<file path="src/rtl/sum_serial_ctrl.sv">
// Byte-serial wide add/subtract sequencer driving a single 8-bit ripple adder
// slice, LSB first, with the carry chained through a register between bytes.

module Sum_com8b (
  input  logic [7:0] i_A,
  input  logic [7:0] i_B,
  input  logic       i_Carry,
  output logic [7:0] o_Suma,
  output logic       o_Carry
);
  logic [8:0] c;

  always_comb begin
    c      = '0;
    o_Suma = '0;
    c[0]   = i_Carry;
    for (int unsigned i = 0; i < 8; i++) begin
      o_Suma[i] = i_A[i] ^ i_B[i] ^ c[i];
      c[i+1]    = (i_A[i] & i_B[i]) | (c[i] & (i_A[i] ^ i_B[i]));
    end
    o_Carry = c[8];
  end
endmodule

module sum_serial_ctrl #(
  parameter int unsigned N_BYTES = 4
) (
  input  logic                 i_Clk,
  input  logic                 i_Rst,
  input  logic                 i_Start,
  input  logic                 i_Sub,
  input  logic [8*N_BYTES-1:0] i_A,
  input  logic [8*N_BYTES-1:0] i_B,
  input  logic                 i_Carry,
  output logic                 o_Busy,
  output logic                 o_Done,
  output logic [8*N_BYTES-1:0] o_Suma,
  output logic                 o_Carry,
  output logic                 o_Ovf
);
  localparam int unsigned W  = 8 * N_BYTES;
  localparam int unsigned CW = (N_BYTES > 1) ? $clog2(N_BYTES) : 1;

  typedef enum logic [1:0] {IDLE, RUN, DONE} state_t;

  state_t          state, state_nxt;
  logic [CW-1:0]   cnt;
  logic [W-1:0]    a_reg, b_reg, res_reg;
  logic            carry_reg;
  logic [7:0]      add_sum;
  logic            add_co;
  logic            last, accept;

  assign last   = (cnt == CW'(N_BYTES - 1));
  assign accept = i_Start && (state != RUN);

  Sum_com8b u_add (
    .i_A     (a_reg[cnt*8 +: 8]),
    .i_B     (b_reg[cnt*8 +: 8]),
    .i_Carry (carry_reg),
    .o_Suma  (add_sum),
    .o_Carry (add_co)
  );

  always_ff @(posedge i_Clk or posedge i_Rst) begin
    if (i_Rst) state <= IDLE;
    else       state <= state_nxt;
  end

  always_comb begin
    state_nxt = state;
    o_Busy    = 1'b0;
    o_Done    = 1'b0;
    case (state)
      IDLE: if (i_Start) state_nxt = RUN;
      RUN: begin
        o_Busy = 1'b1;
        if (last) state_nxt = DONE;
      end
      DONE: begin
        o_Done    = 1'b1;
        state_nxt = i_Start ? RUN : IDLE;
      end
      default: state_nxt = IDLE;
    endcase
  end

  always_ff @(posedge i_Clk or posedge i_Rst) begin
    if (i_Rst) begin
      cnt       <= '0;
      a_reg     <= '0;
      b_reg     <= '0;
      res_reg   <= '0;
      carry_reg <= 1'b0;
      o_Suma    <= '0;
      o_Carry   <= 1'b0;
      o_Ovf     <= 1'b0;
    end else if (accept) begin
      a_reg     <= i_A;
      b_reg     <= i_Sub ? ~i_B : i_B;
      carry_reg <= i_Sub | i_Carry;
      cnt       <= '0;
    end else if (state == RUN) begin
      res_reg[cnt*8 +: 8] <= add_sum;
      carry_reg           <= add_co;
      cnt                 <= last ? '0 : cnt + 1'b1;
      // Top byte is merged straight from the adder so outputs land on DONE entry.
      if (last) begin
        o_Suma  <= {add_sum, res_reg[W-9:0]};
        o_Carry <= add_co;
        o_Ovf   <= (a_reg[W-1] == b_reg[W-1]) && (add_sum[7] != a_reg[W-1]);
      end
    end
  end
endmodule

</file>
<file path="config.mk">
export PLATFORM = asap7
export DESIGN_NAME = sum_serial_ctrl
export DESIGN_NICKNAME = d
export VERILOG_FILES = /design/src/rtl/sum_serial_ctrl.sv
export SDC_FILE = /design/constraint.sdc
export NUM_CORES = 1
export LEC_CHECK = 0
export BUFFER_PORTS_ARGS = -buffer_cell BUFx2_ASAP7_75t_R
export CAP_MARGIN = 25
export CORE_AREA = 1 1 14 16.7
export CORNER = WC
export DETAILED_ROUTE_END_ITERATION = 6
export DIE_AREA = 0 0 15 17.7
export GPL_TIMING_DRIVEN = 0
export PLACE_DENSITY_LB_ADDON = 0.08
export SLEW_MARGIN = 20
export SYNTH_ARGS = -nofsm -noshare
export SYNTH_HDL_FRONTEND = slang
export SYNTH_SLANG_ARGS = --single-unit
</file>
<file path="constraint.sdc">
# times in ps, capacitances in fF
create_clock -name i_Clk -period 840 [get_ports i_Clk]
set_input_delay 42 -clock i_Clk [delete_from_list [all_inputs] [get_ports i_Clk]]
set_output_delay 42 -clock i_Clk [all_outputs]
set_load 0.5 [all_outputs]
</file>
# [Word-level counts from Yosys, hierarchy flattened]
# Index checks and enable logic that the tools add are counted.
[op_classes] addsub=2 reduce_logical=7 eq_ne=8 shift=4 bitwise=43 muxes=13
[ops] cell="32-bit by 6-bit variable part select with 8-bit output" n=2
[ops] cell="5-bit negation with 34-bit output" n=1
[ops] cell="8-bit by 34-bit variable shift with 32-bit output (first input constant)" n=1
[ops] cell="8-bit by 34-bit variable part select with 32-bit output" n=1
[ops] cell="32-bit bitwise mux" n=1
[ops] cell="32-bit 2-to-1 mux" n=1
[ops] cell="32-bit inverter" n=1
[ops] cell="1-bit AND" n=16
[ops] cell="1-bit bitwise XOR" n=16
[ops] cell="2-bit 2-to-1 mux" n=5
[ops] cell="1-bit OR" n=9
[ops] cell="2-bit one-hot mux with 3 select lines" n=1
[ops] cell="1-bit 2-to-1 mux" n=5
[ops] cell="2-bit equality test (second input constant)" n=2
[ops] cell="2-bit inequality test (second input constant)" n=2
[ops] cell="2-bit AND reduction" n=2
[ops] cell="3-bit AND reduction" n=1
[ops] cell="2-bit by 1-bit adder with 2-bit output (second input constant)" n=1
[ops] cell="2-bit by 1-bit equality test with 1-bit output (second input constant)" n=1
[ops] cell="1-bit logical AND" n=2
[ops] cell="2-bit logical NOT" n=1
[ops] cell="2-bit by 1-bit inequality test with 1-bit output (second input constant)" n=1
[ops] cell="2-bit nonzero test" n=1
[ops] cell="1-bit equality test" n=1
[ops] cell="other kinds (2)" n=2
[word_totals] output_inout_bits=36 inputBits=69 reg_bits=135 word_cells=86

# [Logic depth before layout (Yosys ltp)]
# Gate-level depths: netlist of run 1.
[depth] word_depth=20 mapped_depth=22 ltp_nobuf=20

# [Modules after synthesis]
# From an unflattened synthesis of run 1, not the netlist that was laid out.
[hier_totals] cells_unflattened=712 hier_area_um2=104.262
[by_module_without_submodules] module="sum_serial_ctrl" n_inst=1 area_per_inst_um2=101.462 cells_each=688
[by_module_without_submodules] module="Sum_com8b" n_inst=1 area_per_inst_um2=2.799 cells_each=24

# [Worst setup path after synthesis of run 1]
# Ideal clock, no wire load.
[synth_timing] kind="reg-to-reg" from="register cnt[0]" to="register o_Ovf" setup_ps=34.6 stages_incl_launch_ff=23 period_less_slack_ps=965.8 slack_ps=-125.8 n_path_buf=3 arrival_ps=931.1 required_ps=805.4 path_cell_list="DFFASRHQNx1 > BUFx4f > BUFx3 > BUFx2 > OA211x2 > NOR2x1 > FAx1 > FAx1 > INVx1 > FAx1 > INVx1 > FAx1 > INVx1 > FAx1 > INVx1 > FAx1 > INVx1 > FAx1 > INVx1 > FAx1 > INVx1 > AND3x1 > OA31x2"
[synth_between] elab_chain_cells=19
[synth_rtl] element="start, declared" line="47" source="logic [CW-1:0] cnt;"
[synth_rtl] element="start signal, assigned" line="106" source="cnt <= last ? '0 : cnt + 1'b1;"
[synth_rtl] element="32-bit by 6-bit variable part select with 8-bit output (on tied branches)" line="58, 59"
[synth_rtl] element="1-bit bitwise XOR" line="19" source="c[i+1] = (i_A[i] & i_B[i]) | (c[i] & (i_A[i] ^ i_B[i]));"
[synth_rtl] element="1-bit AND" line="19"
[synth_rtl] element="1-bit OR" line="19"
[synth_rtl] element="1-bit AND" line="19"
[synth_rtl] element="1-bit OR" line="19"
[synth_rtl] element="1-bit AND" line="19"
[synth_rtl] element="1-bit OR" line="19"
[synth_rtl] element="[... 3 more ...]"
[synth_rtl] element="1-bit OR" line="19"
[synth_rtl] element="1-bit AND" line="19"
[synth_rtl] element="1-bit OR" line="19"
[synth_rtl] element="1-bit AND" line="19"
[synth_rtl] element="1-bit OR" line="19"
[synth_rtl] element="1-bit bitwise XOR" line="18" source="o_Suma[i] = i_A[i] ^ i_B[i] ^ c[i];"
[synth_rtl] element="1-bit inequality test" line="111" source="o_Ovf <= (a_reg[W-1] == b_reg[W-1]) && (add_sum[7] != a_reg[W-1]);"
[synth_rtl] element="1-bit logical AND" line="111"
[synth_rtl] element="end signal, assigned" line="111"
[synth_rtl] element="end, declared" line="39" source="output logic o_Ovf"
# Several ways; a longest one is shown, not always the timed one.
# A chain may end at the register's enable or synchronous reset.

# [Worst setup path in the final report of run 1]
# Ends and elaborated chain as after synthesis.

==> reports/metrics.yaml, run 1 <==
ys_warn_count: 1
syn_area_sq_um: 104
rows: 57
critPathCaptureType: "register"
status: "finished, violations left"
finalMaxSlewViolations: 0
cts_buffers: 17
seq_area_sq_um: 48.1
grt_pass1_vias: 7633
synth_ff_type: "DFFASRHQNx1"
num_io_pins: 105
avgSynthCellArea_sq_um: 0.152
placed_area_sq_um: 123
cp_max_fo: 8
die_w_um: 15
grt_pass1_wl_um: 3740
cp-start-kind: "register"
worst_slew_pin_slew_ps: 196
p_per_area_nw_per_um2: 7250
drtIter0Drc: 148
clock_latency_ps: 126
yosysTopAreaCell: "DFFASRHQNx1"
violations: "setup timing"
postSynth.asyncResetShare: 1.00
cp_cell_sequence: "BUFx6f -> BUFx12f -> BUFx12f -> OA211x2 -> NOR2x2 -> FAx1 -> FAx1 -> INVx1 -> FAx1 -> INVx1 -> FAx1 -> INVx1 -> FAx1 -> INVx1 -> FAx1 -> INVx1 -> FAx1 -> INVx1 -> FAx1 -> BUFx3 -> INVx1 -> AND3x1 -> OA31x2"
hold_violations: 0
multiInputGateArea_sq_um: 46.3
post-route-min-period_ps: 922
cp_slowest_cell: "DFFASRHQNx1"
synth_area_leaders: "DFFASRHQNx1, AOI21x1, OA211x2"
htree_levels: 4
power.leakage_nw: 1320
clock-sinks: 127
fillCellCount: 1041
timing.fmax_ghz: 1.08
finalWorstSetupSlack_ps: -82.2
vdd_drop_max_mv: 2.58
slew_headroom: 0.388
grt_max_degree: 30
antenna_left: 0
syn-instance-count: 686
antenna_cells: 0
port-buffer-count: 103
layout_common_cells: "BUFx2, DFFASRHQNx1, TIEHIx1, AOI21x1, INVx1"
arrival_ps: 1014
worstPathRequired_ps: 932
ys_seq_area_frac: 0.461
fin_crit_sh: 1.10
cts-root-buf: "BUFx4"
coreArea_sq_um: 199
path_clk_slew_ps: 22
reg2reg_slack_ps: -82
drive_above_1_share: 0.435
synth-seq-cells: 127
fin_worst_skew_ps: 8.14
fp.dieArea_sq_um: 266
syn2layout_area_growth_pct: 31.7
viasPerCell: 6.72
max-cap-violations: 0
cts_buffer_depth: 2
vias: 7905
holdWs_ps: 6.39
final_area_sq_um: 138
drc: 0
synth_top_area_share: 0.461
place_congestion: 0.598
wl_per_cell_um: 1.98
gr-usage-all-layers: 0.109
fp.dieH_um: 17.7
layout_commonest_cell: "BUFx2"
setup_violations: 5
min_path_type: "in2reg"
critPathMaxStageDelay_ps: 93
rsz0062_at_grt: "true"
drtPass1Iterations: 5
cpMostUsedCell: "FAx1"
postRouteWirelength_um: 2330
initial_core_util: 0.523
ys_types: 30
cts_tree: "done"
layout.nets: 1128
dp.final_hpwl_um: 1750
path_class: "reg2reg"
grt_overflow: 0
[critical path, delay by kind of cell, from the launching register on]
| kind | cells | cell delay [ps] |
|---|---|---|
| AOI/OAI and AO/OA | 2 | 91 |
| adders and majority gates | 8 | 331 |
| buffers and inverters | 11 | 311 |
| and+or+nand+nor | 2 | 60 |
| DFF | 1 | 93 |
[cell usage after synthesis, types with 15 or more instances]
master,number
AND4x1,32
OA211x2,82
XNOR2x2,22
NAND2x1,20
AO21x1,16
AND5x1,24
BUFx2,47
BUFx3,17
INVx1,97
DFFASRHQNx1,127
OR2x2,15
AOI21x1,120
[timing repair]
item,4_1_cts,5_1_grt
endpoints found under the setup margin,15,10
endpoints found under the hold margin,96,7
cloned,1,0
setup buffers,9,1
pin swaps,5,4
hold buffers,95,7
gates resized for setup,9,5
[kinds of logic (layout without fill, tap and decap cells)]
kind of cell / Yosys count / in the layout / share of synthesized area
AO/OA/AOI/OAI: 240 / 240 / 0.269
XOR/XNOR: 32 / 32 / 0.0506
adder cells (fa/ha/maj): 8 / 8 / 0.0156
buffers and inverters: 173 / 424 / 0.104
flip-flops: 127 / 127 / 0.461
other: 1 / 127 / 0.000419
AND/OR/NAND/NOR: 105 / 105 / 0.0997
[metrics by stage]
step,TNS [ps],total power (W),instances,setup slack [ps],util
final,-376,0.000997,1177,-82.2,0.690
after global placement,-1096,0.000781,1029,-169,0.608
after floorplan,-329,0.000689,812,-86.3,-
after global routing,-620,0.00103,1177,-120,0.690
after detailed placement,-1225,0.000788,1033,-186,0.614
after CTS,-386,0.000985,1169,-82.3,0.684
[power breakdown]
part	switching, W	internal, W
Sequential	0.0000557	0.000254
Clock	0.0000601	0.0000897
Combinational	0.000281	0.000255
[path summary, 6_finish.rpt]
path / startpoint / to / cells past startpoint
setup / recovery: cnt[0] / o_Ovf / 23
hold / removal: i_A[27] / a_reg[27] / 5
setup reg to reg: cnt[0] / o_Ovf / 23
hold reg to reg: res_reg[15] / res_reg[15] / 1
max in group asynchronous: i_Rst / b_reg[21] / 8
min in group asynchronous: i_Rst / o_Suma[30] / 6
[area by class of cell]
class / count / share of cell area
tie: 127 / 0.0404
buffer: 72 / 0.0505
clock inverter: 9 / 0.00763
tap: 114 / 0.0242
multi-input combinational: 385 / 0.337
timing repair buffer: 220 / 0.126
inverter: 101 / 0.0332
sequential: 127 / 0.350
clock buffer: 22 / 0.0319
[metal layers]
layer  vias to the layer above  share of wire  routed length, um  track usage
M3                         481           0.55               1270        0.239
M4                         112          0.081                189       0.0298
M2                        4367           0.32                743        0.220
M7                           -              0                  0            0
M1                        2945              -                  -            -
M6                           0              0                  0            0
M5                           0          0.051                118       0.0439
Note: power is estimated with default switching activity, not from simulation.
==> inputs of run 2 (changes only) <==
--- a/config.mk
+++ b/config.mk
@@ -5,12 +5,12 @@
 export SDC_FILE = /design/constraint.sdc
 export NUM_CORES = 1
 export LEC_CHECK = 0
-export BUFFER_PORTS_ARGS = -buffer_cell BUFx2_ASAP7_75t_R
 export CAP_MARGIN = 25
-export CORE_AREA = 1 1 14 16.7
+export CORE_AREA = 1 1 13.4 16
 export CORNER = WC
 export DETAILED_ROUTE_END_ITERATION = 6
-export DIE_AREA = 0 0 15 17.7
+export DIE_AREA = 0 0 14.4 17
+export DONT_BUFFER_PORTS = 1
 export GPL_TIMING_DRIVEN = 0
 export PLACE_DENSITY_LB_ADDON = 0.08
 export SLEW_MARGIN = 20
==> reports/metrics.yaml, run 2 (synthesis gave the netlist of run 1 again) <==
timing.fmax_ghz: 1.07
hold_violations: 0
cts_buffer_depth: 2
fp.dieArea_sq_um: 245
power_w: 0.000986
slew_headroom: 0.356
place_congestion: 0.610
cts-root-buf: "BUFx4"
crit_path_start: "cnt[0]"
regToRegStartpoint: "cnt[0]"
port-buffer-count: 0
cp_max_fo: 8
vdd_drop_max_mv: 2.62
post-route-min-period_ps: 933
post-route-util: 0.732
antenna_left: 0
clock_latency_ps: 126
fin_worst_skew_ps: 10.1
rsz0062_at_grt: "true"
drc: 0
wl_per_cell_um: 2.07
p_per_area_nw_per_um2: 7330
min_path_type: "in2reg"
fp.dieH_um: 17
finalMaxSlewViolations: 0
drive_above_1_share: 0.415
layout_commonest_cell: "BUFx2"
cts_tree: "done"
setup_violations: 5
htree_levels: 4
viasPerCell: 6.87
postRouteWirelength_um: 2360
layout.nets: 1093
path_clk_slew_ps: 21
drtIter0Drc: 183
gr-usage-all-layers: 0.121
status: "finished, violations left"
fin_crit_sh: 1.11
die_w_um: 14.4
power.leakage_nw: 1310
vias: 7822
finalWorstSetupSlack_ps: -92.8
grt_pass1_wl_um: 3790
num_io_pins: 105
grt_max_degree: 32
worstPathRequired_ps: 931
max-cap-violations: 0
tns_ps: -424
clock-sinks: 127
cts_buffers: 17
arrival_ps: 1024
antenna_cells: 0
drtPass1Iterations: 4
violations: "setup timing"
coreArea_sq_um: 184
worst_slew_pin_slew_ps: 206
path_class: "reg2reg"
rows: 55
critPathCaptureType: "register"
layout_common_cells: "BUFx2, DFFASRHQNx1, TIEHIx1, AOI21x1, INVx1"
syn2layout_area_growth_pct: 28.8
initial_core_util: 0.569
hold_start: "i_B[20]"
grt_overflow: 0
grt_pass1_vias: 7646
dp.final_hpwl_um: 1680
cp-start-kind: "register"
fillCellCount: 900
[run 2: final timing paths]
kind	to	slack [ps]	depth (start not counted)
max	o_Ovf	-93	23
min reg2reg	a_reg[14]	83	1
max reg2reg	o_Ovf	-93	23
max in group asynchronous	o_Suma[5]	651	6
min in group asynchronous	a_reg[22]	13	4
min	b_reg[20]	5	5
[run 2: critical path, stage by stage, from the launching register on]
cell and delay (ps):
DFFASRHQNx1 93, BUFx6f 42, BUFx12f 29, BUFx12f 25, OA211x2 53, NOR2x2 21
FAx1 37, FAx1 41, INVx1 29, FAx1 35, INVx1 27, FAx1 33
INVx1 27, FAx1 34, INVx1 28, FAx1 38, INVx1 28, FAx1 34
INVx1 27, FAx1 82, BUFx3 42, INVx1 15, AND3x1 38, OA31x2 39
[run 2: layout make-up]
cell class                 instances  area, sq um  share of cell area
buffer                            72         6.91              0.0514
clock buffer                      25         4.65              0.0346
inverter                         101         4.56              0.0339
tie                              127         5.55              0.0413
tap                              110         3.21              0.0239
timing repair buffer             185         14.6               0.108
sequential                       127         48.1               0.358
multi-input combinational        385         46.3               0.344
clock inverter                     6        0.554             0.00412
[run 2: stage by stage]
step           setup WS, ps  hold WS, ps  std cells  area, sq um
6_report              -92.8         5.02       1138          134
5_1_grt                -141        0.330       1138          134
4_1_cts               -89.3         1.38       1137          134
3_5_place_dp           -189         39.7        926          115
3_3_place_gp           -163         75.1        922          114
2_1_floorplan         -86.3         74.1        812          110
[run 2: metal layers]
layer	part of all wire	track usage	up-vias	routed length, um
M4	0.084	0.0314	115	198
M5	0.048	0.0419	0	114
M6	0	0	0	0
M1	-	-	2876	-
M3	0.56	0.277	525	1320
M2	0.31	0.241	4306	726
M7	0	0	-	0
[run 2: what timing repair did]
| action | in CTS | in global routing |
|---|---|---|
| resized for setup | 10 | 2 |
| endpoints found under the hold margin | 164 | 0 |
| pin swaps | 5 | 4 |
| setup buffers | 8 | 1 |
| setup endpoints to repair | 14 | 15 |
| hold buffers | 172 | 0 |
[run 2: where the power goes]
group          internal, W  leakage, nW  switching, W
registers         0.000254          339     0.0000563
logic             0.000246          868      0.000279
clock network    0.0000914          103     0.0000574
total             0.000592         1310      0.000393
==> inputs of run 3 (changes only) <==
--- a/config.mk
+++ b/config.mk
@@ -5,11 +5,12 @@
 export SDC_FILE = /design/constraint.sdc
 export NUM_CORES = 1
 export LEC_CHECK = 0
+export ABC_AREA = 1
 export CAP_MARGIN = 25
-export CORE_AREA = 1 1 13.4 16
+export CORE_AREA = 1 1 13.7 16.4
 export CORNER = WC
 export DETAILED_ROUTE_END_ITERATION = 6
-export DIE_AREA = 0 0 14.4 17
+export DIE_AREA = 0 0 14.7 17.4
 export DONT_BUFFER_PORTS = 1
 export GPL_TIMING_DRIVEN = 0
 export PLACE_DENSITY_LB_ADDON = 0.08
==> reports/metrics.yaml, run 3 <==
layout_common_cells: "BUFx2, NAND2x1, DFFASRHQNx1, TIEHIx1, INVx1"
seq_area_sq_um: 48.1
max-cap-violations: 0
hold_violations: 0
wl_per_cell_um: 1.78
critPathCaptureType: "register"
timing.reg2reg.worst_path_depth: 23
reg2reg_slack_ps: -61
arrival_ps: 988
postSynth.asyncResetShare: 1.00
yosysMostFrequentCell: "NAND2x1"
yosysTopAreaCell: "DFFASRHQNx1"
initial_core_util: 0.571
p_per_area_nw_per_um2: 7070
path_clk_slew_ps: 22
coreArea_sq_um: 191
die_w_um: 14.7
antenna_cells: 0
worst_slew_pin_slew_ps: 219
slew_headroom: 0.314
cts-root-buf: "BUFx4"
fp.dieH_um: 17.4
place_congestion: 0.566
ys_types: 22
dp.final_hpwl_um: 1590
regToRegStartpoint: "cnt[1]"
rows: 56
synth_ff_type: "DFFASRHQNx1"
fillCellCount: 933
cts_tree: "done"
timing.fmax_ghz: 1.11
pre_cts_ws_ps: -239
layout_commonest_cell: "BUFx2"
ys_seq_area_frac: 0.442
grt_pass1_vias: 7558
htree_levels: 4
synth-seq-cells: 127
num_io_pins: 105
fp.dieArea_sq_um: 256
violations: "setup timing"
power_w: 0.00100
grt_overflow: 0
finalWorstSetupSlack_ps: -61.3
multiInputGateArea_sq_um: 53.0
cts_buffers: 17
setup_violations: 5
avgSynthCellArea_sq_um: 0.143
synth_top_area_share: 0.442
final_area_sq_um: 141
placed_area_sq_um: 120
drive_above_1_share: 0.373
wl_m2_um: 713
reg2reg_to: "o_Ovf"
vias: 7513
rsz0062_at_grt: "true"
wl_m3_um: 1250
holdWs_ps: 4.76
cp-start-kind: "register"
fin_crit_sh: 1.07
wl_m4_um: 204
postRouteWirelength_um: 2230
clock-sinks: 127
drc: 0
power.leakage_nw: 1320
grt_pass1_wl_um: 3640
antenna_left: 0
fin_worst_skew_ps: 9.05
min_path_type: "in2async"
path_class: "reg2reg"
dr.max_layer_used: "M5"
finalMaxSlewViolations: 0
post-route-min-period_ps: 901
drtIter0Drc: 118
viasPerCell: 6.00
vdd_drop_max_mv: 2.36
syn-instance-count: 762
synth_common_cells: "NAND2x1, DFFASRHQNx1, INVx1, NOR2x1, NOR2x2"
synth_area_leaders: "DFFASRHQNx1, NAND2x1, NOR2x2"
cts_buffer_depth: 2
tns_ps: -236
cp_max_fo: 4
syn2layout_area_growth_pct: 29.8
drtPass1Iterations: 3
gr-usage-all-layers: 0.112
ys_warn_count: 1
status: "finished, violations left"
grt_max_degree: 27
worstPathRequired_ps: 927
layout.nets: 1205
syn_area_sq_um: 109
port-buffer-count: 0
clock_latency_ps: 125
[run 3: cell types whose count changed after synthesis, moves of 20 or more]
cell	delta
NAND2x1	+174
AOI21x1	-117
OA211x2	-82
NOR2x2	+56
NOR2x1	+54
AND3x1	+50
AND4x1	-32
XOR2x2	+32
AND5x1	-24
OA21x2	+23
XNOR2x2	-22
AOI22x1	+20
BUFx2	-20
[run 3: layout make-up]
type	instances	area share
Timing Repair Buffer	221	0.122
Multi-Input combinational cell	498	0.375
Buffer	44	0.0324
Tap cell	112	0.0231
Sequential cell	127	0.340
Clock buffer	26	0.0350
Clock inverter	6	0.00350
Inverter	92	0.0295
Tie cell	127	0.0393
[run 3: through the flow]
stage,util,instances
after global routing,0.741,1253
after floorplan,-,888
final,0.741,1253
after global placement,0.618,1000
after CTS,0.739,1249
after detailed placement,0.626,1005
[run 3: per-layer routing]
layer / up-vias / track usage
M1: 2917 / -
M2: 4110 / 0.228
M3: 417 / 0.259
M4: 69 / 0.0302
M5: 0 / 0.0246
M6: 0 / 0
M7: - / 0
[run 3: timing repair]
item                                   in CTS  in global routing
setup buffers                              16                  2
pin swaps                                   9                  8
setup endpoints to repair                  15                  8
endpoints found under the hold margin     174                  2
gates resized for setup                    16                  0
hold buffers                              196                  2
[run 3: worst max path at each step]
stage | start | to
after CTS | cnt[1] | o_Ovf
after global routing | cnt[0] | o_Ovf
after floorplan | cnt[0] | o_Ovf
after detailed placement | cnt[0] | o_Ovf
final | cnt[1] | o_Ovf
after global placement | cnt[0] | o_Ovf
[run 3: power by group]
group | leakage (nW) | internal, W | total (W) | switching, W
sequential | 312 | 0.000247 | 0.000278 | 0.0000308
combinational | 905 | 0.000237 | 0.000568 | 0.000331
clock | 108 | 0.0000970 | 0.000154 | 0.0000569
total | 1320 | 0.000581 | 0.00100 | 0.000418
[run 3: logic make-up after synthesis]
kind of cell,share of synthesized area
simple gates,0.330
fa+ha+maj,0.0150
flops,0.442
other cells,0.000401
compound gates,0.0916
xor+xnor,0.0471
buf+inv,0.0740
[run 3: critical path: stages, from the launching register on]
cell         delay (ps)
DFFASRHQNx1          93
BUFx6f               41
BUFx12f              29
NAND2x2              22
OAI22x1              24
NOR2x1               29
FAx1                 42
FAx1                 43
INVx1                28
FAx1                 33
INVx1                27
FAx1                 33
INVx1                26
FAx1                 33
INVx1                27
FAx1                 34
INVx1                28
FAx1                 40
INVx1                29
FAx1                 87
BUFx3                53
NOR2x1               21
NOR2x1               21
OAI21x1              19
